$ cat config.mk
export PLATFORM = ihp-sg13g2
export DESIGN_NAME = arth_arbiter
export DESIGN_NICKNAME = d
export VERILOG_FILES = /design/src/rtl/arth_pkg.sv /design/src/rtl/arth_top.sv /design/src/rtl/arth_arbiter.sv
export SDC_FILE = /design/constraint.sdc
export NUM_CORES = 1
export LEC_CHECK = 0
export BUFFER_PORTS_ARGS = -buffer_cell sg13g2_buf_1
export CAP_MARGIN = 20
export CORE_ASPECT_RATIO = 0.5
export CORE_MARGIN = 25
export CORE_UTILIZATION = 36
export DETAILED_ROUTE_END_ITERATION = 10
export GPL_TIMING_DRIVEN = 0
export PLACE_DENSITY_LB_ADDON = 0.25
export SYNTH_ARGS = -nofsm -noshare
export SYNTH_HDL_FRONTEND = slang
export SYNTH_SLANG_ARGS = --single-unit
$ cat constraint.sdc
create_clock -name clk -period 6.82 [get_ports clk]
set_clock_uncertainty 0.2 [all_clocks]
set_input_delay 1.023 -clock clk [delete_from_list [all_inputs] [get_ports clk]]
set_output_delay 1.023 -clock clk [all_outputs]
set_load 0.02 [all_outputs]
$ cat src/rtl/arth_pkg.sv
// Shared types and constants for the two-requester arithmetic arbiter.
package arth_pkg;

    localparam int OPW  = 5;  // operand width (signed)
    localparam int RESW = 9;  // result width (signed)

    // Arbiter control states.
    typedef enum logic [1:0] {
        ST_IDLE = 2'd0,
        ST_EXEC = 2'd1,
        ST_RESP = 2'd2
    } arth_state_e;

    // Decoded opcode values (only bits [1:0] of the 3-bit opcode carry meaning).
    localparam logic [1:0] OP_ADD = 2'd0;
    localparam logic [1:0] OP_SUB = 2'd1;
    localparam logic [1:0] OP_MUL = 2'd2;
    localparam logic [1:0] OP_DIV = 2'd3;

    // Observation bundle: FSM state plus the latched request context.
    typedef struct packed {
        arth_state_e state;
        logic [2:0]  opcode;
        logic        id;
        logic        last_grant;
    } arth_dbg_t;

endpackage

$ cat src/rtl/arth_top.sv
// Raw signed arithmetic unit. Produces a 10-bit result so the single
// out-of-range product (-16 * -16 = 256) stays visible to the caller.
// The divisor arrives pre-sanitised so division never sees zero.
module arth_top
    import arth_pkg::*;
(
    input  logic signed [OPW-1:0]  a,
    input  logic signed [OPW-1:0]  b,
    input  logic signed [OPW-1:0]  div_b,
    input  logic        [1:0]      op,
    output logic signed [RESW:0]   result
);

    logic signed [RESW:0] ax;
    logic signed [RESW:0] bx;
    logic signed [RESW:0] dx;

    assign ax = {{(RESW + 1 - OPW){a[OPW-1]}}, a};
    assign bx = {{(RESW + 1 - OPW){b[OPW-1]}}, b};
    assign dx = {{(RESW + 1 - OPW){div_b[OPW-1]}}, div_b};

    // Select the arithmetic operation; SV signed division truncates toward zero.
    always_comb begin
        result = '0;
        case (op)
            OP_ADD:  result = ax + bx;
            OP_SUB:  result = ax - bx;
            OP_MUL:  result = ax * bx;
            default: result = ax / dx;
        endcase
    end

endmodule

$ cat src/rtl/arth_arbiter.sv
// Two-requester arbiter in front of a shared arithmetic unit.
// Handshakes: a transfer happens on a rising edge where valid && ready are
// both high; reqN_ready is only ever high in IDLE for the granted requester,
// and rsp_* hold steady from rsp_valid rising until rsp_valid && rsp_ready.
module arth_arbiter
    import arth_pkg::*;
#(
    parameter bit RR_EN = 1'b1
) (
    input  logic                   clk,
    input  logic                   rst_n,
    input  logic                   req0_valid,
    output logic                   req0_ready,
    input  logic signed [OPW-1:0]  req0_in1,
    input  logic signed [OPW-1:0]  req0_in2,
    input  logic        [2:0]      req0_opcode,
    input  logic                   req1_valid,
    output logic                   req1_ready,
    input  logic signed [OPW-1:0]  req1_in1,
    input  logic signed [OPW-1:0]  req1_in2,
    input  logic        [2:0]      req1_opcode,
    output logic                   rsp_valid,
    input  logic                   rsp_ready,
    output logic                   rsp_id,
    output logic signed [RESW-1:0] rsp_data,
    output logic                   rsp_err,
    output logic                   busy,
    output arth_dbg_t              dbg
);

    arth_state_e           state;
    arth_state_e           state_nxt;
    logic signed [OPW-1:0] op_a;
    logic signed [OPW-1:0] op_b;
    logic        [2:0]     op_code;
    logic                  op_id;
    logic                  last_grant;
    logic                  grant_id;
    logic                  accept;
    logic signed [OPW-1:0] div_b;
    logic signed [RESW:0]  raw;
    logic signed [RESW-1:0] res_data;
    logic                  res_err;

    // Pick the winner among pending requesters; round-robin favours the one not served last.
    always_comb begin
        grant_id = 1'b0;
        if (req0_valid && req1_valid) begin
            grant_id = RR_EN ? ~last_grant : 1'b0;
        end else if (req1_valid) begin
            grant_id = 1'b1;
        end
    end

    // Readiness is gated by reset so nothing is offered while rst_n is low.
    assign accept     = rst_n && (state == ST_IDLE) && (req0_valid || req1_valid);
    assign req0_ready = accept && !grant_id;
    assign req1_ready = accept && grant_id;

    // Next-state logic.
    always_comb begin
        state_nxt = state;
        case (state)
            ST_IDLE: if (accept)    state_nxt = ST_EXEC;
            ST_EXEC:                state_nxt = ST_RESP;
            ST_RESP: if (rsp_ready) state_nxt = ST_IDLE;
            default:                state_nxt = ST_IDLE;
        endcase
    end

    // State register.
    always_ff @(posedge clk or negedge rst_n) begin
        if (!rst_n) state <= ST_IDLE;
        else        state <= state_nxt;
    end

    // Latch the granted operation so later input changes cannot disturb it.
    always_ff @(posedge clk or negedge rst_n) begin
        if (!rst_n) begin
            op_a       <= '0;
            op_b       <= '0;
            op_code    <= '0;
            op_id      <= 1'b0;
            last_grant <= 1'b1;
        end else if (accept) begin
            op_a       <= grant_id ? req1_in1    : req0_in1;
            op_b       <= grant_id ? req1_in2    : req0_in2;
            op_code    <= grant_id ? req1_opcode : req0_opcode;
            op_id      <= grant_id;
            last_grant <= grant_id;
        end
    end

    // A zero divisor is swapped for 1 so the unit never divides by zero; the result is overridden below.
    assign div_b = (op_b == '0) ? OPW'(1) : op_b;

    arth_top u_arth_top (
        .a      (op_a),
        .b      (op_b),
        .div_b  (div_b),
        .op     (op_code[1:0]),
        .result (raw)
    );

    // Apply the divide-by-zero and product-overflow corrections.
    always_comb begin
        res_data = raw[RESW-1:0];
        res_err  = 1'b0;
        if (op_code[1:0] == OP_DIV && op_b == '0) begin
            res_data = '0;
            res_err  = 1'b1;
        end else if (op_code[1:0] == OP_MUL && raw > (RESW + 1)'(255)) begin
            res_data = RESW'(255);
            res_err  = 1'b1;
        end
    end

    // Capture the result at the end of the single EXEC cycle.
    always_ff @(posedge clk or negedge rst_n) begin
        if (!rst_n) begin
            rsp_data <= '0;
            rsp_err  <= 1'b0;
        end else if (state == ST_EXEC) begin
            rsp_data <= res_data;
            rsp_err  <= res_err;
        end
    end

    assign rsp_valid = (state == ST_RESP);
    assign rsp_id    = op_id;
    assign busy      = (state != ST_IDLE);

    assign dbg.state      = state;
    assign dbg.opcode     = op_code;
    assign dbg.id         = op_id;
    assign dbg.last_grant = last_grant;

endmodule

=== After elaboration in Yosys (flattened, before gate mapping) ===
Cells that the tools add are included.

* Flip-flop bits (word level): 27
* Input bits: 31
* Output and inout bits: 22
* Logic and storage cells: 49

* $add $sub $neg: 2
* Multipliers: 1
* Divide/modulo/power cells: 1
* Order comparisons: 1
* Eq/ne operators: 7
* Muxes and demuxes: 14
* Bitwise logic cells: 1
* Reduce and logical (&&, ||, !) cells: 14

{| class="wikitable"
|+ Operators by type and width
! operator !! number
|-
| 10-bit one-hot mux with 3 select lines || 1
|-
| 9-bit 2-to-1 mux || 2
|-
| 5-bit 2-to-1 mux || 3
|-
| 10-bit by 10-bit divider with 10-bit output || 1
|-
| 10-bit by 9-bit greater-than comparator with 1-bit output (second input constant) || 1
|-
| 5-bit by 5-bit multiplier with 10-bit output || 1
|-
| 1-bit logical AND || 7
|-
| 5-bit by 5-bit adder with 6-bit output || 1
|-
| 2-bit == test (second input constant) || 3
|-
| 2-bit one-hot mux with 3 select lines || 1
|-
| 5-bit by 5-bit subtractor with 6-bit output || 1
|-
| 5-bit zero test || 1
|-
| 2-bit by 1-bit == test with 1-bit output (second input constant) || 2
|-
| 2-bit zero test || 2
|-
| 1-bit 2-to-1 mux || 4
|-
| 2-bit 2-to-1 mux || 2
|-
| 3-bit 2-to-1 mux || 1
|-
| 2-bit by 1-bit != test with 1-bit output (second input constant) || 1
|-
| 2-bit != test (second input constant) || 1
|-
| 2-bit AND reduction || 1
|-
| 2-bit nonzero test || 1
|-
| 1-bit zero test || 1
|-
| 1-bit logical OR || 1
|-
| 1-bit NOT || 1
|}

=== Logic depth before layout (Yosys ltp) ===
Gate-level depths: netlist of the first run.

* Depth in word-level cells: 8
* Depth in mapped cells: 15
* Mapped depth without buffers: 11

=== Modules after synthesis ===
A second synthesis of the first run with hierarchy kept.

* Cell total of the unflattened synthesis: 625
* Area, all modules: 7160.2 um^2

{| class="wikitable"
|+ By module, submodules not included
! module !! instances !! cells an instance !! area each (um^2) !! seq. area each (um^2)
|-
| arth_top || 1 || 494 || 4923.6 || 0.0
|-
| arth_arbiter || 1 || 131 || 2236.6 || 1322.7
|}

=== Worst setup path before layout of the first run ===
OpenSTA, ideal clock, no wires.

* Path kind: input to output
* Start point: input port req0_valid
* End point: output port req0_ready
* Arrival: 1.716 ns
* Data required time: 5.597 ns
* Setup slack: 3.881 ns
* Stages: 5
* Path buffers: 2
* Cells stage by stage: inv_1 -> o21ai_1 -> buf_1 -> buf_1 -> nor2b_1

* Cells in the longest elaborated chain, start to end: 4
* Elaborated cells between the ends (all ways): 6
* Those cells by class: 1 x mux; 5 x reduce/logical

{| class="wikitable"
|+ Ends and longest elaborated chain
! what !! line !! text
|-
| start: declaration || arth_arbiter.sv:12 || <nowiki>input logic req0_valid,</nowiki>
|-
| 1-bit logical AND || arth_arbiter.sv:48 || <nowiki>if (req0_valid && req1_valid) begin</nowiki>
|-
| 1-bit 2-to-1 mux || arth_arbiter.sv:48 ||
|-
| 1-bit zero test || arth_arbiter.sv:57 || <nowiki>assign req0_ready = accept && !grant_id;</nowiki>
|-
| 1-bit logical AND * || arth_arbiter.sv:57 ||
|-
| end: declaration || arth_arbiter.sv:13 || <nowiki>output logic req0_ready,</nowiki>
|}

Mark *: on every way between the ends. The rest lies on a longest branch, timed or not.

=== Final worst setup path of the first run ===
* Start point: input port rst_n
* End point: output port req0_ready

* Cells in the longest elaborated chain, start to end: 3

{| class="wikitable"
|+ Ends and longest elaborated chain
! what !! line !! text
|-
| start: declaration || arth_arbiter.sv:11 || <nowiki>input logic rst_n,</nowiki>
|-
| 1-bit logical AND (2 in series) || arth_arbiter.sv:56 || <nowiki>assign accept = rst_n && (state == ST_IDLE) && (req0_valid || req1_valid);</nowiki>
|-
| 1-bit logical AND || arth_arbiter.sv:57 ||
|}

Every way passes these cells.

==> results of run 1 <==
[Yosys cell counts]
cell type	n	area, sq um
a21o_1	15	191
a21oi_1	48	435
a21oi_2	1	14.5
a221oi_1	17	247
a22oi_1	19	206
and2_1	11	99.8
and3_1	3	38.1
and4_1	3	43.5
buf_1	34	247
buf_2	9	81.6
buf_4	3	43.5
buf_8	1	23.6
dfrbpq_1	27	1320
inv_1	20	109
mux2_1	18	327
nand2_1	67	486
nand2b_1	15	136
nand3_1	9	81.6
nand3b_1	6	76.2
nand4_1	9	98.0
nor2_1	63	457
nor2b_1	13	118
nor3_1	17	154
nor4_1	3	32.7
nor4_2	1	21.8
o21ai_1	51	463
or2_1	13	118
or3_1	5	63.5
or4_1	3	43.5
xnor2_1	33	479
xor2_1	9	131
[flip-flops by register name, summed over array words and instances, names as in the netlist]
register    count
op_a            5
last_grant      1
rsp_id          1
op_code         3
op_b            5
rsp_err         1
state           2
rsp_data        9
[through the flow]
stage	util [%]	cells	instance area (sq um)	setup slack, ns
after floorplan	-	546	6390	3.88
after global placement	39.7	598	6770	3.06
after detailed placement	41.3	635	7030	3.09
after CTS	42.0	641	7160	3.09
after global routing	42.0	641	7160	2.95
final	42.0	641	7160	3.13
[kinds of logic after synthesis]
kind of cell	Yosys count	synth area share [%]
multiplexers	18	5.11
AO/OA/AOI/OAI	151	24.4
XOR/XNOR	42	9.54
flip-flops	27	20.7
buffers and inverters	67	7.90
AND/OR/NAND/NOR	241	32.4
[worst max-delay path, stage by stage]
cell	delay, ns
buf_1	0.05
buf_1	0.18
buf_1	0.23
inv_1	0.06
nor2_1	0.07
o21ai_1	0.06
buf_1	0.12
buf_1	0.16
buf_1	0.12
buf_1	0.17
nor2b_1	0.08
buf_1	0.13
[cells in the final DEF (no fill, tap or decap), types with 11 or more instances in the layout]
master and instances:
nor3_1 17, o21ai_1 51, buf_1 123, or2_1 13
nor2b_1 13, xnor2_1 33, mux2_1 18, and2_1 11
nand2b_1 15, a221oi_1 17, inv_1 21, nor2_1 63
dfrbpq_1 27, a22oi_1 19, a21oi_1 48, a21o_1 15
nand2_1 67
[layer usage]
metal   global-route usage, %  vias up  wire length, um  part of all wire, %
Metal5                  0.336        -              291                  1.7
Metal4                 0.0498       17              681                  3.9
Metal3                   12.4      133             9090                   52
Metal2                   13.9     1836             7490                   43
Metal1                      -     2100                -                    -
[final timing paths]
| check | cells past startpoint | slack (ns) | end | start |
|---|---|---|---|---|
| min | 2 | 0.09 | rsp_err | rsp_err |
| max reg2reg | 17 | 4.01 | rsp_data[7] | op_b[3] |
| max | 12 | 3.13 | req0_ready | rst_n |
| min in group asynchronous | 2 | 1.05 | rsp_data[2] | rst_n |
| min reg2reg | 2 | 0.09 | rsp_err | rsp_err |
| max in group asynchronous | 4 | 4.82 | op_a[0] | rst_n |
[area by class of cell]
type                       instances  area share, %
buffer                            47           5.53
clock buffer                       5           1.65
clock inverter                     1         0.0760
inverter                          20           1.52
multi-input combinational        452           63.7
sequential                        27           18.5
timing repair buffer              89           9.02
==> flow_summary.ini, run 1 <==
[clock_tree]
cts_hold_buf = 0
htree_levels = 2
clockRootBuffer = buf_8
path_clk_slew_ns = 0.03
cts_buffer_depth = 2
numCtsBuffers = 5
clkLatencyLatePin_ns = 0.15
clock_sinks = 27
cts_setup_buffers = 0
cts_tree = done
ctsResizeCount = 0

[final_layout]
area_delta_synth_final_pct = 12.0
final_layout_size_suffix_gt1_share_pct = 3.12
fin_nets = 673
fillers = 1107
antenna_cells = 0
seq_area_sq_mm = 0.00132
multi_input_area_sq_mm = 0.00456

[die]
tap_cells = 0
core_sq_mm = 0.0170
start_util_pct = 37.5
fp.dieW_um = 238
rows = 24
die_h_um = 144
io_pins = 53
dieArea_sq_mm = 0.0344

[worst_setup_path]
cp_max_fo = 8
worstSetupPathType = input pin to output port
startpoint_type = input pin
critical_path_required_ns = 5.60
worstPathArrival_ns = 2.47
cp-end-kind = output port

[hold_path]
hold_path_class = flop to flop

[route]
drt_wl_total_um = 17600
first_iter_violations = 304
vias = 4086
wl_per_cell_um = 27.4
drtPass1Iterations = 4
detail-route-antenna-nets = 0
drc = 0
vias_per_cell = 6.37

[sta]
drv_slew = 0
drv_fanout = 0
worst_pin_slew_ns = 0.307
whs_ns = 0.0856
period_needed_ns = 3.69
finalSetupViolCount = 0
rsz0062_at_grt = no
hold_viol_final = 0
clock.fmax_mhz = 271
tns_ns = 0
slew_headroom_pct = 87.8
period_share_pct = 54.2

[synth]
synth_area_per_cell_sq_um = 11.7
synthDistinctLibCells = 31
mappedNetlistArea_sq_mm = 0.00639
netlist_instances = 546
ys_warn_count = 1
ys_seq_area_share_pct = 20.7
ys_ff_latch = 27
synth_nets = 577

[global_route]
grt_max_degree = 9
grt_pass1_vias = 4157
antenna_found_initial = 0
overflow = 0
track_usage_pct = 6.65
grt_pass1_wl_um = 27100

[place]
place_congestion = 0.527
post-dp-hpwl_um = 14800
numPortBuffers = 52

[status]
status = completed

[run]
maxCapViolCount = 0
Power of run 1 is left out: the tool's default activity adds up to more than one toggle a clock period on the data nets, which glitch-free logic cannot reach.
==> inputs of run 2 (changes only) <==
ABC_AREA = 1   (was not set)
clock period = 3.2 ns   (was 6.82 ns; I/O delays follow)
==> run 2 against run 1 <==
  * Largest cell class unchanged
  * Utilization up 4.5 points
  * Critical path type is now flop to flop
  * Synthesized cell count fell by 5.5%
  * Global-route usage is 1.1 points lower
  * Hold slack better by 0.0091 ns
  * Die area fell by 5.6%
==> flow_summary.ini, run 2 <==
[final_layout]
area_delta_synth_final_pct = 23.8
final_util_pct = 46.5
largest_reg_flops = 9
antenna_cells = 0
mostFrequentLayoutCells = buf_1, nand2_1, nand2_2, inv_1, nor2_1
final_layout_size_suffix_gt1_share_pct = 19.1
fin_nets = 692
stdcell_count = 660
regMostFlops = rsp_data
reg_top3 = rsp_data (9), op_a (5), op_b (5)
layout_commonest_cell = buf_1

[global_route]
gr-usage-metal3_pct = 10.0
grt_util_metal2_pct = 12.4
antenna_found_initial = 0
grt_pass1_vias = 3546
track_usage_pct = 5.56
overflow = 0
grtUsagemetal4_pct = 0
grt_pass1_wl_um = 21500
grt_max_degree = 9
busiest_layer = Metal2

[synth]
ys_seq_area_share_pct = 22.4
synth_common_cells = nand2_1, nand2_2, inv_1, nor2_1, nand3_1
yosysMostFrequentCell = nand2_1
synth_area_per_cell_sq_um = 11.4
synthFlopType = dfrbpq_1
ys_ff_latch = 27
synth_top_area_cell = dfrbpq_1
netlist_instances = 516
synth_nets = 547
ys_warn_count = 1
yosys-top-cells-area = dfrbpq_1, nand2_1, nand2_2
synthDistinctLibCells = 29
mappedNetlistArea_sq_mm = 0.00590
yosysTopAreaCellShare_pct = 22.4

[sta]
rsz0062_at_grt = yes
whs_ns = 0.0947
slew_headroom_pct = 90.0
tns_ns = 0
clock.fmax_mhz = 322
finalSetupViolCount = 0
period_share_pct = 97.1
hold_viol_final = 0
drv_fanout = 0
worst_pin_slew_ns = 0.252
drv_slew = 0
period_needed_ns = 3.11

[worst_setup_path]
startpoint_type = flop
critical_path_required_ns = 3.03
rrSetupSlack_ns = 0.09
cpMaxStageDelayCell = dfrbpq_1
cp-end-kind = flop
reg2reg_depth = 35
regToRegEndpoint = rsp_data[1]
cp_max_fo = 8
worstSetupPathType = flop to flop
critPathMostFrequentCell = nand2_2
timing.rr.start = op_b[3]
max_stage_delay_ns = 0.18
worstPathArrival_ns = 2.93

[die]
die_h_um = 141
fp.dieW_um = 231
tap_cells = 0
rows = 23
core_sq_mm = 0.0157
dieArea_sq_mm = 0.0325
io_pins = 53
start_util_pct = 37.6

[clock_tree]
cts_buffer_depth = 2
clock_sinks = 27
numCtsBuffers = 5
clockRootBuffer = buf_8
cts_hold_buf = 0
htree_levels = 2
clkLatencyLatePin_ns = 0.14
path_clk_slew_ns = 0.03
cts_tree = done

[run]
maxCapViolCount = 0

[status]
status = completed

[route]
vias_per_cell = 5.46
drt_wl_total_um = 14500
first_iter_violations = 180
drtPass1Iterations = 4
wl_per_cell_um = 21.9
detail-route-antenna-nets = 0
vias = 3604
drc = 0

[place]
post-dp-hpwl_um = 11100
numPortBuffers = 52
place_congestion = 0.528
dp_cells = 587

[hold_path]
hold_path_end = rsp_data[1]
hold_depth = 2
hold_path_startpoint = rsp_data[1]
hold_path_class = flop to flop
## run 2: changes by cell type after synthesis, moves of 17 or more
cell,before,now
nand2_2,0,55
nand2_1,67,110
inv_1,20,54
o21ai_1,51,24
nand3_1,9,34
buf_1,34,11
nor2_1,63,40
a21oi_1,48,30
mux2_1,18,0
a221oi_1,17,0
## run 2: final cells by class
type	instances	area, sq um
timing repair buffer	139	1190
buffer	22	363
fill	1008	8390
multi-input combinational	405	3910
clock buffer	5	118
clock inverter	1	5.44
sequential	27	1330
inverter	61	383
## run 2: how the worst max path moves through the flow
| stage | slack [ns] | depth (start not counted) | start | endpoint |
|---|---|---|---|---|
| 2_1_floorplan | 0.55 | 30 | op_b[1] | rsp_data[4] |
| 3_3_place_gp | 0.09 | 30 | op_b[1] | rsp_data[1] |
| 3_5_place_dp | -0.48 | 33 | op_b[3] | rsp_data[6] |
| 4_1_cts | 0.02 | 35 | op_b[4] | rsp_data[1] |
| 5_1_grt | -0.11 | 30 | op_b[3] | rsp_data[1] |
| 6_report | 0.09 | 35 | op_b[3] | rsp_data[1] |
## run 2: per-layer routing
metal   share of wire [%]  vias to the layer above  wire length (um)
Metal5                  0                        -                 0
Metal1                  -                     1928                 -
Metal4                3.0                        0               429
Metal3                 48                       80              6940
Metal2                 49                     1596              7120
## run 2: through the flow
stage	worst slack, ns	cell area, sq um
finish	0.0929	7300
detailed placement	-0.482	6410
floorplan	0.547	5900
global placement	0.0948	6270
CTS	0.0236	6780
global route	-0.107	7300
## run 2: what timing repair did
| action | 4_1_cts | 5_1_grt |
|---|---|---|
| gates resized for setup | 20 | 39 |
| setup buffers | 24 | 47 |
| pin swaps | 11 | 25 |
| endpoints found under the setup margin | 10 | 10 |
## run 2: cells by family after synthesis
family | share of synthesized area (%)
and+or+nand+nor | 43.1
AOI/OAI and AO/OA | 10.4
buffers and inverters | 12.5
DFF | 22.4
xor gates and xnor gates | 11.6
## run 2: worst max-delay path, delay by kind of cell, from the launching register on
kind	cells	cell delay [ns]
buf+inv	9	0.77
simple gates	26	1.85
flops	1	0.18
Power of run 2 is left out for the same reason.
